## config.mk

```make
export PLATFORM = asap7
export DESIGN_NAME = hub75_capture_flat
export DESIGN_NICKNAME = d
export VERILOG_FILES = /design/src/rtl/hub75_capture_if.sv /design/src/rtl/hub75_capture.sv /design/src/flat_wrapper.sv
export SDC_FILE = /design/constraint.sdc
export NUM_CORES = 1
export LEC_CHECK = 0
export ABC_AREA = 1
export BUFFER_PORTS_ARGS = -buffer_cell BUFx2_ASAP7_75t_R
export CAP_MARGIN = 5
export CELL_PAD_IN_SITES_DETAIL_PLACEMENT = 0
export CELL_PAD_IN_SITES_GLOBAL_PLACEMENT = 2
export CORE_ASPECT_RATIO = 1.5
export CORE_MARGIN = 1
export CORE_UTILIZATION = 40
export CORNER = TC
export CTS_CLUSTER_SIZE = 25
export DETAILED_ROUTE_END_ITERATION = 16
export PLACE_DENSITY_LB_ADDON = 0.3
export SYNTH_ARGS = -nofsm -noshare
export SYNTH_HDL_FRONTEND = slang
export SYNTH_SLANG_ARGS = --single-unit
```

## constraint.sdc

```tcl
# times in ps, capacitances in fF
create_clock -name clk_48mhz -period 1640 [get_ports clk_48mhz]
set_input_delay 0 -clock clk_48mhz [delete_from_list [all_inputs] [get_ports clk_48mhz]]
set_output_delay 0 -clock clk_48mhz [all_outputs]
set_load 3 [all_outputs]
```

## src/rtl/hub75_capture_if.sv

```systemverilog
// HUB75 panel pin bundle: the matrix driver is the master, the capture block the slave.
interface hub75_capture_if #(
    parameter int unsigned ADDR_WIDTH = 3
);
    logic                  hub_clk;
    logic                  hub_latch;
    logic                  hub_oe;
    logic [ADDR_WIDTH-1:0] hub_addr;
    logic [1:0]            hub_r;
    logic [1:0]            hub_g;
    logic [1:0]            hub_b;

    modport master (
        output hub_clk, hub_latch, hub_oe, hub_addr, hub_r, hub_g, hub_b
    );

    modport slave (
        input hub_clk, hub_latch, hub_oe, hub_addr, hub_r, hub_g, hub_b
    );
endinterface

```

## src/rtl/hub75_capture.sv

```systemverilog
// HUB75 panel-side receiver: resynchronizes driver pins and replays each latched row as pixel writes.
// Define HUB75_CAPTURE_STATS_EN to add the latch_count / frame_count outputs.
module hub75_capture #(
    parameter int unsigned X_RES      = 32,
    parameter int unsigned ADDR_WIDTH = 3,
    parameter int unsigned Y_STRIDE   = 8
) (
    input  logic           clk_48mhz,
    input  logic           reset,
    hub75_capture_if.slave hub,
    output logic           out_strobe,
    output logic [7:0]     out_x,
    output logic [7:0]     out_y,
    output logic           out_r,
    output logic           out_g,
    output logic           out_b,
    output logic           out_oe_n,
    output logic           busy,
    output logic           frame_start,
    output logic           short_row,
    output logic           overrun
`ifdef HUB75_CAPTURE_STATS_EN
    ,
    output logic [15:0]    latch_count,
    output logic [15:0]    frame_count
`endif
);
    localparam int unsigned SW = ADDR_WIDTH + 9;
    localparam int unsigned CW = $clog2(X_RES + 1);
    localparam int unsigned RW = 6 * X_RES;
    localparam logic [SW-1:0] SYNC_RST = {1'b1, {(SW - 1){1'b0}}};
    localparam logic [7:0]    X_LAST   = 8'(X_RES - 1);

    typedef enum logic [1:0] {StIdle, StLane0, StLane1} state_e;

    logic [SW-1:0]         in_raw, sync1_q, sync2_q;
    logic                  clk_prev_q, latch_prev_q;
    logic [RW-1:0]         shift_q, shift_next, hold_q;
    logic [CW-1:0]         col_cnt_q, col_next;
    logic [ADDR_WIDTH-1:0] row_addr_q, prev_addr_q, s_addr;
    logic [5:0]            sample;
    logic                  s_clk, s_latch, clk_rise, latch_rise, wrap;
    state_e                state_q;

    // Pixel entry x holds {r1,g1,b1,r0,g0,b0}; lane selects the upper or lower rgb triple.
    function automatic logic [2:0] lane_rgb(input logic [RW-1:0] row, input logic [7:0] x,
                                            input logic lane);
        return row[6 * int'(x) + (lane ? 3 : 0) +: 3];
    endfunction

    assign in_raw = {hub.hub_oe, hub.hub_latch, hub.hub_clk, hub.hub_addr,
                     hub.hub_r, hub.hub_g, hub.hub_b};

    assign out_oe_n   = sync2_q[SW-1];
    assign s_latch    = sync2_q[SW-2];
    assign s_clk      = sync2_q[SW-3];
    assign s_addr     = sync2_q[6 +: ADDR_WIDTH];
    assign sample     = {sync2_q[5], sync2_q[3], sync2_q[1], sync2_q[4], sync2_q[2], sync2_q[0]};
    assign clk_rise   = s_clk & ~clk_prev_q;
    assign latch_rise = s_latch & ~latch_prev_q;
    assign wrap       = (s_addr == '0) && (prev_addr_q == '1);

    // New samples enter at the tail so the first-shifted column ends up at x = 0.
    always_comb begin
        shift_next = shift_q;
        col_next   = col_cnt_q;
        if (clk_rise) begin
            shift_next = {sample, shift_q[RW-1:6]};
            if (col_cnt_q != CW'(X_RES)) col_next = col_cnt_q + CW'(1);
        end
    end

    always_ff @(posedge clk_48mhz) begin
        if (reset) begin
            sync1_q      <= SYNC_RST;
            sync2_q      <= SYNC_RST;
            clk_prev_q   <= 1'b0;
            latch_prev_q <= 1'b0;
            shift_q      <= '0;
            hold_q       <= '0;
            col_cnt_q    <= '0;
            row_addr_q   <= '0;
            prev_addr_q  <= '1;
            state_q      <= StIdle;
            out_strobe   <= 1'b0;
            out_x        <= '0;
            out_y        <= '0;
            out_r        <= 1'b0;
            out_g        <= 1'b0;
            out_b        <= 1'b0;
            busy         <= 1'b0;
            frame_start  <= 1'b0;
            short_row    <= 1'b0;
            overrun      <= 1'b0;
`ifdef HUB75_CAPTURE_STATS_EN
            latch_count  <= '0;
            frame_count  <= '0;
`endif
        end else begin
            sync1_q      <= in_raw;
            sync2_q      <= sync1_q;
            clk_prev_q   <= s_clk;
            latch_prev_q <= s_latch;
            shift_q      <= shift_next;
            col_cnt_q    <= col_next;
            out_strobe   <= 1'b0;
            frame_start  <= 1'b0;

            unique case (state_q)
                StLane0: begin
                    out_strobe <= 1'b1;
                    if (out_x == X_LAST) begin
                        out_x                 <= '0;
                        out_y                 <= 8'(row_addr_q) + 8'(Y_STRIDE);
                        {out_r, out_g, out_b} <= lane_rgb(hold_q, 8'd0, 1'b1);
                        state_q               <= StLane1;
                    end else begin
                        out_x                 <= out_x + 8'd1;
                        {out_r, out_g, out_b} <= lane_rgb(hold_q, out_x + 8'd1, 1'b0);
                    end
                end
                StLane1: begin
                    if (out_x == X_LAST) begin
                        state_q <= StIdle;
                        busy    <= 1'b0;
                    end else begin
                        out_strobe            <= 1'b1;
                        out_x                 <= out_x + 8'd1;
                        {out_r, out_g, out_b} <= lane_rgb(hold_q, out_x + 8'd1, 1'b1);
                    end
                end
                default: ;
            endcase

            // A latch always restarts the shift row; only an idle emitter accepts the data.
            if (latch_rise) begin
                shift_q     <= '0;
                col_cnt_q   <= '0;
                prev_addr_q <= s_addr;
                if (col_next != CW'(X_RES)) short_row <= 1'b1;
                if (wrap) frame_start <= 1'b1;
                if (busy) begin
                    overrun <= 1'b1;
                end else begin
                    hold_q                <= shift_next;
                    row_addr_q            <= s_addr;
                    state_q               <= StLane0;
                    busy                  <= 1'b1;
                    out_strobe            <= 1'b1;
                    out_x                 <= '0;
                    out_y                 <= 8'(s_addr);
                    {out_r, out_g, out_b} <= lane_rgb(shift_next, 8'd0, 1'b0);
                end
`ifdef HUB75_CAPTURE_STATS_EN
                latch_count <= latch_count + 16'd1;
                if (wrap) frame_count <= frame_count + 16'd1;
`endif
            end
        end
    end
endmodule

```

## src/flat_wrapper.sv

```systemverilog
// flat-port wrapper written by rule: the top's interface ports become plain ports
module hub75_capture_flat 
#(
    parameter int unsigned X_RES      = 32,
    parameter int unsigned ADDR_WIDTH = 3,
    parameter int unsigned Y_STRIDE   = 8
)
  (clk_48mhz, reset, out_strobe, out_x, out_y, out_r, out_g, out_b, out_oe_n, busy, frame_start, short_row, overrun, hub_hub_clk, hub_hub_latch, hub_hub_oe, hub_hub_addr, hub_hub_r, hub_hub_g, hub_hub_b);
  hub75_capture_if #(.ADDR_WIDTH(ADDR_WIDTH)) hub_i ();
  input  logic clk_48mhz;
  input  logic reset;
  output logic out_strobe;
  output logic [7:0] out_x;
  output logic [7:0] out_y;
  output logic out_r;
  output logic out_g;
  output logic out_b;
  output logic out_oe_n;
  output logic busy;
  output logic frame_start;
  output logic short_row;
  output logic overrun;
  input wire logic [$bits(hub_i.hub_clk)-1:0] hub_hub_clk;
  input wire logic [$bits(hub_i.hub_latch)-1:0] hub_hub_latch;
  input wire logic [$bits(hub_i.hub_oe)-1:0] hub_hub_oe;
  input wire logic [$bits(hub_i.hub_addr)-1:0] hub_hub_addr;
  input wire logic [$bits(hub_i.hub_r)-1:0] hub_hub_r;
  input wire logic [$bits(hub_i.hub_g)-1:0] hub_hub_g;
  input wire logic [$bits(hub_i.hub_b)-1:0] hub_hub_b;
  assign hub_i.hub_clk = hub_hub_clk;
  assign hub_i.hub_latch = hub_hub_latch;
  assign hub_i.hub_oe = hub_hub_oe;
  assign hub_i.hub_addr = hub_hub_addr;
  assign hub_i.hub_r = hub_hub_r;
  assign hub_i.hub_g = hub_hub_g;
  assign hub_i.hub_b = hub_hub_b;
  hub75_capture #(.X_RES(X_RES), .ADDR_WIDTH(ADDR_WIDTH), .Y_STRIDE(Y_STRIDE)) u_core (.clk_48mhz(clk_48mhz), .reset(reset), .hub(hub_i), .out_strobe(out_strobe), .out_x(out_x), .out_y(out_y), .out_r(out_r), .out_g(out_g), .out_b(out_b), .out_oe_n(out_oe_n), .busy(busy), .frame_start(frame_start), .short_row(short_row), .overrun(overrun));
endmodule
```

# Yosys cells after proc, flatten, opt, wreduce, memory -nomap -nowiden
# Cells that the tools add are included.
word_totals:
  in_bits: 14
  register_bits: 448
  output_inout_bits: 25
  word_cells: 87
classes:
  add_sub_neg: 4
  n_bitwise: 6
  n_mul: 1
  shifts: 2
  reduce_logical: 7
  eq_ne: 6
  mux: 41
op_table:
  columns: ["op", "n"]
  rows:
  - ["192-bit two-way mux", 1]
  - ["192-bit by 12-bit indexed part select with 3-bit output", 1]
  - ["192-bit by 32-bit indexed part select with 3-bit output", 1]
  - ["8-bit two-way mux", 8]
  - ["32-bit by 3-bit adder with 32-bit output (second input constant)", 1]
  - ["1-bit two-way mux", 20]
  - ["8-bit case mux with 2 select lines", 1]
  - ["6-bit two-way mux", 2]
  - ["6-bit != test (second input constant)", 2]
  - ["2-bit by 8-bit multiplier with 10-bit output (first input constant)", 1]
  - ["8-bit by 1-bit adder with 8-bit output (second input constant)", 1]
  - ["8-bit by 5-bit equality test with 1-bit output (second input constant)", 1]
  - ["2-bit two-way mux", 4]
  - ["1-bit case mux with 2 select lines", 4]
  - ["6-bit by 1-bit adder with 6-bit output (second input constant)", 1]
  - ["2-bit AND reduction", 3]
  - ["3-bit by 4-bit adder with 5-bit output (second input constant)", 1]
  - ["1-bit inverter", 4]
  - ["2-bit case mux with 2 select lines", 1]
  - ["2-bit OR reduction", 2]
  - ["3-bit equality test (second input constant)", 1]
  - ["3-bit zero test", 1]
  - ["1-bit bitwise AND", 2]
  - ["2-bit by 1-bit equality test with 1-bit output (second input constant)", 1]
  - ["2 further kinds", 2]

# Logic depth before layout (Yosys ltp)
# Gate-level depths: netlist of the first run.
logic_depth:
  ltp_word: 8
  depth_mapped: 25
  depth_no_buf: 23

# Least setup slack after synthesis of the first run
# No wires, ideal clock.
synth_path:
  kind: "flip-flop to flip-flop"
  start: "register u_core.out_x[1]"
  end: "register u_core.out_b"
  period_less_slack_ps: 534.9
  stages_incl_launch_ff: 24
  arrival_time_ps: 528.0
  slack_ps: 1105.1
  n_path_buf: 2
  setup_time_ps: 6.9
  t_required_ps: 1633.1
  cell_sequence: "DFFHQNx1 -> BUFx3 -> XNOR2x2 -> INVx1 -> NAND2x1 -> OAI21x1 -> OAI21x1 -> OAI21x1 -> AOI21x1 -> XOR2x2 -> INVx4 -> NAND2x2 -> BUFx6f -> NOR2x1 -> NAND2x1 -> NAND2x1 -> OAI21x1 -> OAI21x1 -> OAI21x1 -> NOR2x1 -> OAI21x1 -> NAND2x1 -> AOI21x1 -> OAI21x1"
synth_between:
  elab_chain_cells: 8
  word_cells_on_any_way: 11
  cone_classes: "add/sub (2); mul (1); eq/ne (1); shift (2); mux (5)"
synth_lines:
  columns: ["element", "line_no", "source"]
  rows:
  - ["start, declared", "hub75_capture.sv:12", "output logic [7:0] out_x,"]
  - ["start signal, assigned", "hub75_capture.sv:118", "out_x <= out_x + 8'd1;"]
  - ["start signal, assigned", "hub75_capture.sv:128", "out_x <= out_x + 8'd1;"]
  - ["8-bit by 1-bit adder with 8-bit output", "hub75_capture.sv:119, hub75_capture.sv:129", null]
  - ["2-bit by 8-bit multiplier with 10-bit output", "hub75_capture.sv:48", "return row[6 * int'(x) + (lane ? 3 : 0) +: 3];"]
  - ["32-bit by 3-bit adder with 32-bit output", "hub75_capture.sv:48", null]
  - ["192-bit by 32-bit indexed part select with 3-bit output", "hub75_capture.sv:48", null]
  - ["1-bit two-way mux", "hub75_capture.sv:123", "if (out_x == X_LAST) begin"]
  - ["1-bit case mux with 2 select lines *", "hub75_capture.sv:109", "unique case (state_q)"]
  - ["1-bit two-way mux", "hub75_capture.sv:142", "if (busy) begin"]
  - ["1-bit two-way mux *", "hub75_capture.sv:136", "if (latch_rise) begin"]
  - ["end signal, assigned", "hub75_capture.sv:115", "{out_r, out_g, out_b} <= lane_rgb(hold_q, 8'd0, 1'b1);"]
  - ["end signal, assigned", "hub75_capture.sv:119", "{out_r, out_g, out_b} <= lane_rgb(hold_q, out_x + 8'd1, 1'b0);"]
  - ["end signal, assigned", "hub75_capture.sv:129", "{out_r, out_g, out_b} <= lane_rgb(hold_q, out_x + 8'd1, 1'b1);"]
  - ["end, declared", "hub75_capture.sv:16", "output logic out_b,"]
# Every way passes the cells marked *; elsewhere a longest branch is shown, timed or not.
# A chain may end at the register's enable or synchronous reset.

# Worst setup path in the final report of the first run
# Ends and elaborated chain as after synthesis.

==> metrics, run 1 <==
DRT antenna net count=0; HP Class=in2reg; reg-to-reg setup timing slack=679 ps; TritonCTS Buffers=23; pin slew with the least headroom to its limit=302.2 ps; WL/cell=2.842 µm; drt drc=0; critical-path cell list=NOR2x2 -> BUFx3 -> NAND3x1 -> NAND2x2 -> NOR2x1 -> OAI21x1 -> OAI21x1 -> NAND2x1 -> AOI21x1 -> NAND2x2 -> NAND2x2 -> BUFx3 -> NOR2x1 -> AOI22x1 -> NAND2x1 -> OAI21x1 -> NOR2x1 -> NOR2x1 -> NOR2x1 -> OAI21x1 -> NAND2x1 -> AOI21x1 -> OAI21x1; synth unique cells=39; core area=775.2 µm²; # nets final=~2,300; Clock Tree Buf Depth=3; Required @ worst endpoint=1725 ps; syn nets=2,336; total power density per cell area=between 1500 and 2000 nW/µm²; CTS tree=done; Worst R2R Start=u_core.out_x[1]; slowest stage cell on the critical path=DFFHQNx1; vias per cell=7.929; Root Driver=BUFx8; placer congestion estimate=around 0.57; Synth Register Bits=448; unrepaired setup endpoints after global routing=false; Startpoint Class=flop; via count=20,370; Total Power=0.0006380 W; Final Cycle Share=58.57%; Fin Setup TNS=0 ps; first-pass GRT wire length=about 11,000 µm; Seq/Total Area, Yosys=41.67%; Die ar.=902.1 µm²; Starting Density=40.44%; final setup vio count=0; Setup Buffers After CTS=0; Die X=24.86 µm; chip height=36.29 µm; R2R depth=23; critical path endpoint category=flop; commonest non-fill, non-tap cell in the layout=DFFHQNx1; hold path cells=5; syn avg cell area=0.1350 µm²; critical path class=reg2reg; Slew headroom=approximately 5.6%; Setup crit end=u_core.out_b; Port Buffers=38; Crit path arrival time=1046 ps; max incr delay on CP=134 ps; status=complete, no violations; R2R Path End=u_core.out_b; row count=126; Final Hold Fails=0; cells after synthesis=2,322; CP max FO=42; most frequent cells in the layout=448 x DFFHQNx1, 307 x NOR2x1, 243 x AO21x1; Async SR Flop Fraction=0%; drt first pass iters=4; DRT iter0 DRCs=374; GRT overflow=0; Final min period=just under 1000 ps; Post-Syn Area=313.5 µm²; clock latency on the worst-skew pair=about 98 ps; max-cap check violation count=0; fill cell count=3,737; Fmax=roughly 1.0 GHz; Reg clk slew, reported paths=roughly 21 ps; leakage power=298.3 nW; diodes inserted=0; origin of the worst setup path=u_core.out_x[1]; Final Cell Area=~330 µm²; HPWL after DPL=between 4000 and 5000 µm; share of cells above drive strength 1=23.18%; Area Growth Syn to Fin=4.409%; I/O pin total=39; GRT Total Usage=9.572%; vias in the first global route=19,200; Peak VDD IR=between 0.8 and 0.9 mV; # H-tree levels=1; Clock Skew=roughly 9.6 ps; number of synthesis warnings=1; largest net degree at the start of global routing=82; dpl cell area=312.8 µm²; Clock Sinks=~450; Slew Viols, Final=0; Routed WL=about 7300 µm; ys flop type=DFFHQNx1
routing by layer:
layer | track usage [%] | routed length, µm
M7 | 0 | 0
M6 | 0 | 0
M5 | 1.673 | 158
M4 | 1.200 | 354
M3 | 22.27 | 4010
M2 | 20.67 | 2777
cells by family after synthesis:
family / share of synthesized area [%]
flip-flops: 41.67
buffers and inverters: 6.231
XOR/XNOR: 0.8185
AO/OA/AOI/OAI: 26.41
AND/OR/NAND/NOR: 24.87
where the power goes:
part           leakage (nW)  switching [W]  internal [W]   total, W
registers              98.9     0.00000670      0.000337   0.000344
logic                   185      0.0000415     0.0000249  0.0000666
clock network          14.3       0.000111      0.000116   0.000227
flip-flops by register name, summed over array words and instances (netlist names), 2 cells and up:
register,count
u_core.sync2_q,12
u_core.sync1_q,12
u_core.out_x,8
u_core.row_addr_q,3
u_core.col_cnt_q,6
u_core.state_q,2
u_core.shift_q,192
u_core.prev_addr_q,3
u_core.out_y,8
u_core.hold_q,192
Yosys cell counts (all sizes together) (37+ instances only):
cell      n  share of area [%]
AND3     37                1.0
AO21    243                6.8
INV     132                1.9
OAI22   217                 10
OAI21    68                2.5
OA21     38                1.2
AND2    238                6.7
NAND2   125                3.6
BUF     177                4.3
NOR2    316                9.0
DFFHQN  448                 42
OR3      71                2.0
layout make-up:
type,instances,area [µm²],share of cell area [%]
Sequential cell,448,130.6,39.91
Tap cell,252,7.348,2.245
Clock inverter,2,0.4374,0.1336
Timing Repair Buffer,131,10.26,3.136
Inverter,132,6.109,1.866
Clock buffer,39,9.200,2.810
Multi-Input combinational cell,1565,163.4,49.90
stage by stage:
stage / util (%) / hold slack (ps) / setup slack (ps) / instances
4_1_cts: 42.23 / 1.811 / 684.1 / 2569
2_1_floorplan: - / 7.034 / 1105 / 2322
6_report: 42.23 / 4.269 / 679.4 / 2569
3_3_place_gp: 40.34 / 24.12 / 711.5 / 2460
5_1_grt: 42.23 / 2.488 / 647.2 / 2569
3_5_place_dp: 40.34 / 24.05 / 690.7 / 2460
how the worst min path moves through the flow:
stage | start | endpoint | slack [ps]
after global routing | reset | u_core.prev_addr_q[2] | 2
after detailed placement | hub_hub_clk | u_core.sync1_q[9] | 24
after floorplan | hub_hub_b[0] | u_core.sync1_q[0] | 7
final | reset | u_core.prev_addr_q[2] | 4
after CTS | reset | u_core.prev_addr_q[2] | 2
after global placement | hub_hub_addr[1] | u_core.sync1_q[7] | 24
critical path: cells and delay by family, from the launching register on:
kind,cells,cell delay [ps]
simple gates,13,429
flops,1,134
buf+inv,2,165
compound gates,8,177
what timing repair did:
item,CTS,global route
hold endpoints to repair,36,0
gates resized for setup,0,0
hold buffers,68,0
(Power assumes the default switching activity.)
==> inputs of run 2 (changes only) <==
==> constraint.sdc (replaced) <==
# times in ps, capacitances in fF
create_clock -name clk_48mhz -period 925 [get_ports clk_48mhz]
set_input_delay 0 -clock clk_48mhz [delete_from_list [all_inputs] [get_ports clk_48mhz]]
set_output_delay 0 -clock clk_48mhz [all_outputs]
set_load 3 [all_outputs]
==> run 2 against run 1 <==
  * First-iteration DRC count fell by 3.2%
  * Core utilization is essentially flat
  * Final cell count unchanged
  * Largest power group unchanged
  * Routed wire length increased by 1.4%
  * Largest cell class unchanged
  * Via count rose by 0.48%
  * Critical path type unchanged
  * Sequential share of layout area is essentially flat
==> metrics, run 2 (synthesis results as in run 1) <==
status=complete, no violations (unchanged); routed length on M2=2772 µm (was 2777 µm); largest net degree at the start of global routing=193 (was 82); Slew Viols, Final=0 (unchanged); Final min period=805.0 ps (was 960.6 ps); Largest delay share family, worst path=simple AND/OR/NAND/NOR gates (unchanged); HP Class=in2reg (unchanged); diodes inserted=0 (unchanged); DRT iter0 DRCs=362 (was 374); TritonCTS Buffers=23 (unchanged); Fmax=1.242 GHz (was 1.041 GHz); GRT Total Usage=9.647% (was 9.572%); via count=20,470 (was 20,370); core area=775.2 µm² (unchanged); CP max FO=30 (was 42); Die ar.=902.1 µm² (unchanged); Routed WL=7402 µm (was 7300 µm); Starting Density=40.44% (unchanged); max incr delay on CP=129 ps (was 134 ps); CTS resizes=0 (unchanged); Fin Hold WS=11.47 ps (was 4.269 ps); Clock Sinks=448 (unchanged); Crit path arrival time=894 ps (was 1046 ps); M3 WL post-DR=4104 µm (was 4010 µm); critical path endpoint category=flop (unchanged); critical path class=reg2reg (unchanged); drt first pass iters=4 (unchanged); Clock Skew=10.46 ps (was 9.643 ps); CTS tree=done (unchanged); first-pass GRT wire length=11,000 µm (was 10,950 µm); unrepaired setup endpoints after global routing=false (unchanged); Peak VDD IR=1.600 mV (was 0.8894 mV); GRT overflow=0 (unchanged); Fin Setup TNS=0 ps (unchanged); Reg clk slew, reported paths=20 ps (was 21 ps); HPWL after DPL=4762 µm (was 4780 µm); clock latency on the worst-skew pair=98 ps (about the same); leakage power=300.1 nW (was 298.3 nW); pin slew with the least headroom to its limit=264.7 ps (was 302.2 ps); Final Cycle Share=87.02% (was 58.57%); most frequent cells in the layout=448 x DFFHQNx1, 307 x NOR2x1, 243 x AO21x1 (unchanged); wire length on M4=399 µm (was 354 µm); Final Hold Fails=0 (unchanged); drt drc=0 (unchanged); Final Cell Area=327.7 µm² (was 327.4 µm²); max-cap check violation count=0 (unchanged); share of cells above drive strength 1=23.18% (unchanged); Critical path buffers and inverters=3 (was 2); Slew headroom=17.28% (was 5.562%); chip height=36.29 µm (unchanged); Required @ worst endpoint=1015 ps (was 1725 ps); reg-to-reg setup timing slack=120 ps (was 679 ps); # H-tree levels=1 (unchanged); DRT antenna net count=0 (unchanged); row count=126 (unchanged); total power density per cell area=3371 nW/µm² (was 1949 nW/µm²); Root Driver=BUFx8 (unchanged); dpl cell area=313.3 µm² (was 312.8 µm²); placer congestion estimate=0.5742 (was 0.5659); I/O pin total=39 (unchanged); vias per cell=7.967 (was 7.929); critical-path cell list=NOR2x2 -> NAND2x1 -> OAI21x1 -> NAND2x2 -> INVx1 -> NOR2x2 -> NOR2x1 -> INVx1 -> NAND2x1 -> AOI21x1 -> NAND2x2 -> NAND2x2 -> BUFx6f -> NOR2x1 -> NAND2x1 -> NAND3x1 -> OAI21x1 -> NOR2x1 -> NOR2x1 -> NOR2x1 -> OAI21x1 -> NAND2x1 -> AOI21x1 -> OAI21x1 (was NOR2x2 -> BUFx3 -> NAND3x1 -> NAND2x2 -> NOR2x1 -> OAI21x1 -> OAI21x1 -> NAND2x1 -> AOI21x1 -> NAND2x2 -> NAND2x2 -> BUFx3 -> NOR2x1 -> AOI22x1 -> NAND2x1 -> OAI21x1 -> NOR2x1 -> NOR2x1 -> NOR2x1 -> OAI21x1 -> NAND2x1 -> AOI21x1 -> OAI21x1); vias in the first global route=19,090 (was 19,200); Clock Tree Buf Depth=3 (unchanged); # nets final=2,319 (was 2,315); crit-path most repeated cell=NOR2x1; commonest non-fill, non-tap cell in the layout=DFFHQNx1 (unchanged); slowest stage cell on the critical path=DFFHQNx1 (unchanged); Port Buffers=38 (unchanged); Die X=24.86 µm (unchanged); Startpoint Class=flop (unchanged); Area Growth Syn to Fin=4.525% (was 4.409%); final setup vio count=0 (unchanged); Largest regs=u_core.hold_q: 192 flops, u_core.shift_q: 192 flops (unchanged); fill cell count=3,700 (was 3,737); WL/cell=2.881 µm (was 2.842 µm)
[run 2: cell types whose count changed in the layout (fill, tap and decap cells not counted), moves of 2 or more]
| cell | delta |
|---|---|
| BUFx10 | -3 |
| BUFx24 | +2 |
| BUFx3 | -3 |
| BUFx4f | -2 |
| INVx3 | +4 |
[run 2: power by group]
part           total (W)  switching, W  internal [W]
sequential      0.000611     0.0000121      0.000598
combinational   0.000119     0.0000737     0.0000455
clock           0.000375      0.000198      0.000177
[run 2: worst paths after layout]
kind | from | end | cells after the start
min | hub_hub_b[0] | u_core.sync1_q[0] | 7
min reg2reg | u_core.sync1_q[1] | u_core.sync2_q[1] | 1
max | u_core.out_x[1] | u_core.out_b | 24
max reg2reg | u_core.out_x[1] | u_core.out_b | 24
[run 2: what timing repair did]
item | in CTS | in global routing
setup endpoints to repair | 0 | 0
hold endpoints to repair | 36 | 0
setup buffers | 0 | 0
hold buffers | 69 | 0
[run 2: per-stage QoR]
stage	utilization, %	std cells	setup WS (ps)	total power, W
after detailed placement	40.41	2461	134.2	0.0007455
after floorplan	-	2322	390.1	0.0007314
after CTS	42.16	2567	132.3	0.001110
after global routing	42.27	2569	90.77	0.001130
after global placement	40.41	2461	154.3	0.0007451
final	42.27	2569	120.0	0.001105
[run 2: worst register-to-register path, stage delays in order (launching register included)]
cell and delay, ps:
DFFHQNx1 129, NOR2x2 67, NAND2x1 47, OAI21x1 23
NAND2x2 21, INVx1 19, NOR2x2 20, NOR2x1 18
INVx1 14, NAND2x1 15, AOI21x1 65, NAND2x2 31
NAND2x2 69, BUFx6f 67, NOR2x1 33, NAND2x1 19
NAND3x1 17, OAI21x1 16, NOR2x1 17, NOR2x1 19
NOR2x1 19, OAI21x1 17, NAND2x1 12, AOI21x1 14
OAI21x1 11
[run 2: final cells by class]
class                   count  area (µm²)  area share, %
flip-flops and latches    448       130.6          39.86
repair buffers            135       11.71          3.573
clock buffers              30       7.669          2.340
multi-input cells        1565       163.4          49.85
well taps                 252       7.348          2.242
clock inverters             7      0.8894         0.2714
inverters                 132       6.109          1.864
[run 2: metal layers]
layer  vias up  share of wire [%]  GRT usage [%]
M5           0                1.7          1.424
M4          89                5.4          1.565
M7           -                  0              0
M3         768                 55          22.71
M1        7863                  -              -
M6           0                  0              0
M2       11750                 37          20.42
==> inputs of run 3 (changes only) <==
--- a/config.mk
+++ b/config.mk
@@ -5,7 +5,6 @@
 export SDC_FILE = /design/constraint.sdc
 export NUM_CORES = 1
 export LEC_CHECK = 0
-export ABC_AREA = 1
 export BUFFER_PORTS_ARGS = -buffer_cell BUFx2_ASAP7_75t_R
 export CAP_MARGIN = 5
 export CELL_PAD_IN_SITES_DETAIL_PLACEMENT = 0
==> run 3 against run 2 <==
  * The flow now finishes with violations (slew limit)
  * Sequential share of layout area decreased by 0.97 points
  * Highest routed layer is now M7
  * Sequential power increased by 3.6%
  * Design area increased by 2.6%
==> metrics, run 3 <==
status=finished with violations (was complete, no violations); failing checks=slew limit; drt first pass iters=4 (unchanged); Clock Skew=11.48 ps (was 10.46 ps); cells after synthesis=2,594 (was 2,322); commonest non-fill, non-tap cell in the layout=DFFHQNx1 (unchanged); number of synthesis warnings=1 (unchanged); Area Growth Syn to Fin=3.012% (was 4.525%); critical path class=reg2reg (unchanged); I/O pin total=39 (unchanged); via count=22,260 (was 20,470); Final Hold Fails=0 (unchanged); routed length on M2=2989 µm (was 2772 µm); Reg clk slew, reported paths=24 ps (was 20 ps); DRT antenna net count=0 (unchanged); Comb power frac=14.8% (was 10.8%); dpl cells=2,674 (was 2,461); adder-cell share of the synthesized area=0% (unchanged); final setup margin=234.0 ps (was 120.0 ps); post-synth top area share=40.04% (was 41.67%); most frequent cells in the layout=445 x DFFHQNx1, 300 x OA211x2, 268 x AO21x1 (was 448 x DFFHQNx1, 307 x NOR2x1, 243 x AO21x1); R2R depth=10 (was 24); CTS tree=done (unchanged); unrepaired setup endpoints after global routing=false (unchanged); GRT overflow=0 (unchanged); first-pass GRT wire length=11,590 µm (was 11,000 µm); ys flop type=DFFHQNx1 (unchanged); final setup vio count=0 (unchanged); Clock Sinks=448 (unchanged); Sw Share=25.94% (was 25.69%); total power density per cell area=3603 nW/µm² (was 3371 nW/µm²); vias in the first global route=20,330 (was 19,090); Largest regs=u_core.hold_q: 192 flops, u_core.shift_q: 192 flops (unchanged); Finished Layout Cells=2,783 (was 2,569); CP max FO=88 (was 30); Pint=0.0008963 W (was 0.0008205 W); synth unique cells=43 (was 39); Final min period=691.0 ps (was 805.0 ps); Seq/Total Area, Yosys=40.04% (was 41.67%); core area=810.6 µm² (was 775.2 µm²); syn avg cell area=0.1258 µm² (was 0.1350 µm²); hold path cells=7 (unchanged); Worst Hold Endpoint=u_core.sync1_q[9] (was u_core.sync1_q[0]); Simple-Gate Fraction of Synth Area=23.90% (was 24.87%); GRT Total Usage=9.676% (was 9.647%); reg-to-reg setup timing slack=234 ps (was 120 ps); Startpoint Class=flop (unchanged); Fmax=1.447 GHz (was 1.242 GHz); row count=129 (was 126); synth cell count leaders=448 x DFFHQNx1, 300 x OA211x2, 269 x AO21x1, 262 x NAND2x1, 234 x INVx1 (was 448 x DFFHQNx1, 307 x NOR2x1, 243 x AO21x1, 237 x AND2x2, 217 x OAI22x1); Worst R2R Start=u_core.out_x[1] (unchanged); Async SR Flop Fraction=0% (unchanged); clock share of power=33.0% (was 33.9%); CTS resizes=0 (unchanged); Post-CTS Hold Fix Bufs=65 (was 69); clock latency on the worst-skew pair=97 ps (was 98 ps); Final Cell Area=336.1 µm² (was 327.7 µm²); Crit path arrival time=775 ps (was 894 ps); HPWL after DPL=4959 µm (was 4762 µm); largest net degree at the start of global routing=111 (was 193); Routed WL=7745 µm (was 7402 µm); Starting Density=40.25% (was 40.44%); HP Class=in2reg (unchanged); WL/cell=2.783 µm (was 2.881 µm); GR Util M2=21.32% (was 20.42%); Synth Register Bits=448 (unchanged); M3 WL post-DR=4196 µm (was 4104 µm); Compound-Gate Fraction of Synth Area=26.68% (was 26.41%); Setup WS pre-CTS=268.4 ps (was 134.2 ps); most common cell in the netlist=DFFHQNx1 (unchanged); Fin Setup TNS=0 ps (unchanged); Top Usage Layer GRT=M3 (unchanged); Die X=25.32 µm (was 24.86 µm); Die ar.=936.2 µm² (was 902.1 µm²); syn nets=2,608 (was 2,336); Root Driver=BUFx8 (unchanged); M3 Track Usage GR=22.34% (was 22.71%); vias per cell=8.000 (was 7.967); diodes inserted=0 (unchanged); Post-Syn Area=326.3 µm² (was 313.5 µm²); max-cap check violation count=0 (unchanged); TritonCTS Buffers=23 (unchanged); Final Cycle Share=74.70% (was 87.02%); wire length on M4=414 µm (was 399 µm); Clock Tree Buf Depth=3 (unchanged); largest family of logic cells by synthesized area=compound AO/OA/AOI/OAI gates (unchanged); Port Buffers=38 (unchanged); critical path endpoint category=flop (unchanged); dpl cell area=321.5 µm² (was 313.3 µm²); top post-synthesis cells by area=DFFHQNx1 40%, OA211x2 11%, AO21x1 7.2%, NAND2x1 7.0%, NOR2x1 6.0% (was DFFHQNx1 42%, OAI22x1 10%, NOR2x1 8.6%, AO21x1 6.8%, AND2x2 6.6%); Setup Buffers After CTS=0 (unchanged); Slew headroom=-10.61% (was 17.28%); drt drc=0 (unchanged); fill cell count=3,993 (was 3,700); Psw=0.0003141 W (was 0.0002838 W); chip height=36.98 µm (was 36.29 µm); largest area contributor in the netlist=DFFHQNx1 (unchanged); Seq pwr share=52.3% (was 55.3%); Hold Crit Start=hub_hub_clk (was hub_hub_b[0]); # H-tree levels=1 (unchanged); share of cells above drive strength 1=27.80% (was 23.18%); leakage power=316.0 nW (was 300.1 nW); DRT iter0 DRCs=656 (was 362); Required @ worst endpoint=1009 ps (was 1015 ps); Peak VDD IR=1.468 mV (was 1.600 mV); Slew Viols, Final=38 (was 0); post-synthesis xor/xnor area fraction=0.7910% (was 0.8185%); M4 track demand over resource=1.238% (was 1.565%); # nets final=2,524 (was 2,319); R2R Path End=u_core.out_b (unchanged); placer congestion estimate=0.6000 (was 0.5742); pin slew with the least headroom to its limit=354.0 ps (was 264.7 ps)
==> run 3: cell families after synthesis <==
logic type,Yosys count
and+or+nand+nor,876
buffers and inverters,470
xor gates and xnor gates,16
DFF,448
AOI/OAI and AO/OA,784
==> run 3: power by group through the flow <==
stage / clock (W) / sequential [W] / combinational [W]
floorplan: 0 / 0.000645 / 0.000160
global placement: 0 / 0.000654 / 0.000171
detailed placement: 0 / 0.000654 / 0.000172
CTS: 0.000406 / 0.000634 / 0.000177
global route: 0.000421 / 0.000633 / 0.000187
finish: 0.000399 / 0.000633 / 0.000179
==> run 3: how the worst max path moves through the flow <==
stage                          from           end  cells past startpoint
finish              u_core.out_x[1]  u_core.out_b                     10
detailed placement  u_core.out_x[1]  u_core.out_b                     11
floorplan           u_core.out_x[3]  u_core.out_r                     15
global placement    u_core.out_x[1]  u_core.out_b                     11
CTS                 u_core.out_x[1]  u_core.out_b                     11
global route        u_core.out_x[1]  u_core.out_b                     10
==> run 3: final cells by class <==
class / count / area (µm²) / share of cell area, %
clock inverters: 4 / 0.2916 / 0.08676
multi-input cells: 1676 / 167.6 / 49.87
clock buffers: 36 / 8.923 / 2.655
well taps: 258 / 7.523 / 2.239
inverters: 234 / 10.35 / 3.080
flip-flops and latches: 448 / 130.7 / 38.89
repair buffers: 127 / 10.67 / 3.176
==> run 3: critical path, cell delays in order, from the launching register on <==
cell and delay, ps:
DFFHQNx3 141, BUFx6f 72, NAND2x1 58, OR5x1 67, AO211x2 48, NAND2x2 76
OA222x2 51, AOI211x1 21, OA31x2 32, AO211x2 25, AO222x2 39
==> run 3: metal layers <==
layer,vias to the layer above,part of all wire (%)
M3,900,54
M1,8730,-
M6,2,0.077
M7,-,0.052
M5,4,1.7
M2,12540,39
M4,93,5.3
==> run 3: through the flow <==
stage                     util [%]  hold WS, ps  total power (W)
after CTS                    41.38        1.010         0.001217
after global placement       39.66        22.62        0.0008251
after detailed placement     39.66        22.78        0.0008254
after floorplan                  -        6.046        0.0008052
final                        41.46        7.369         0.001211
after global routing         41.46       0.2397         0.001241
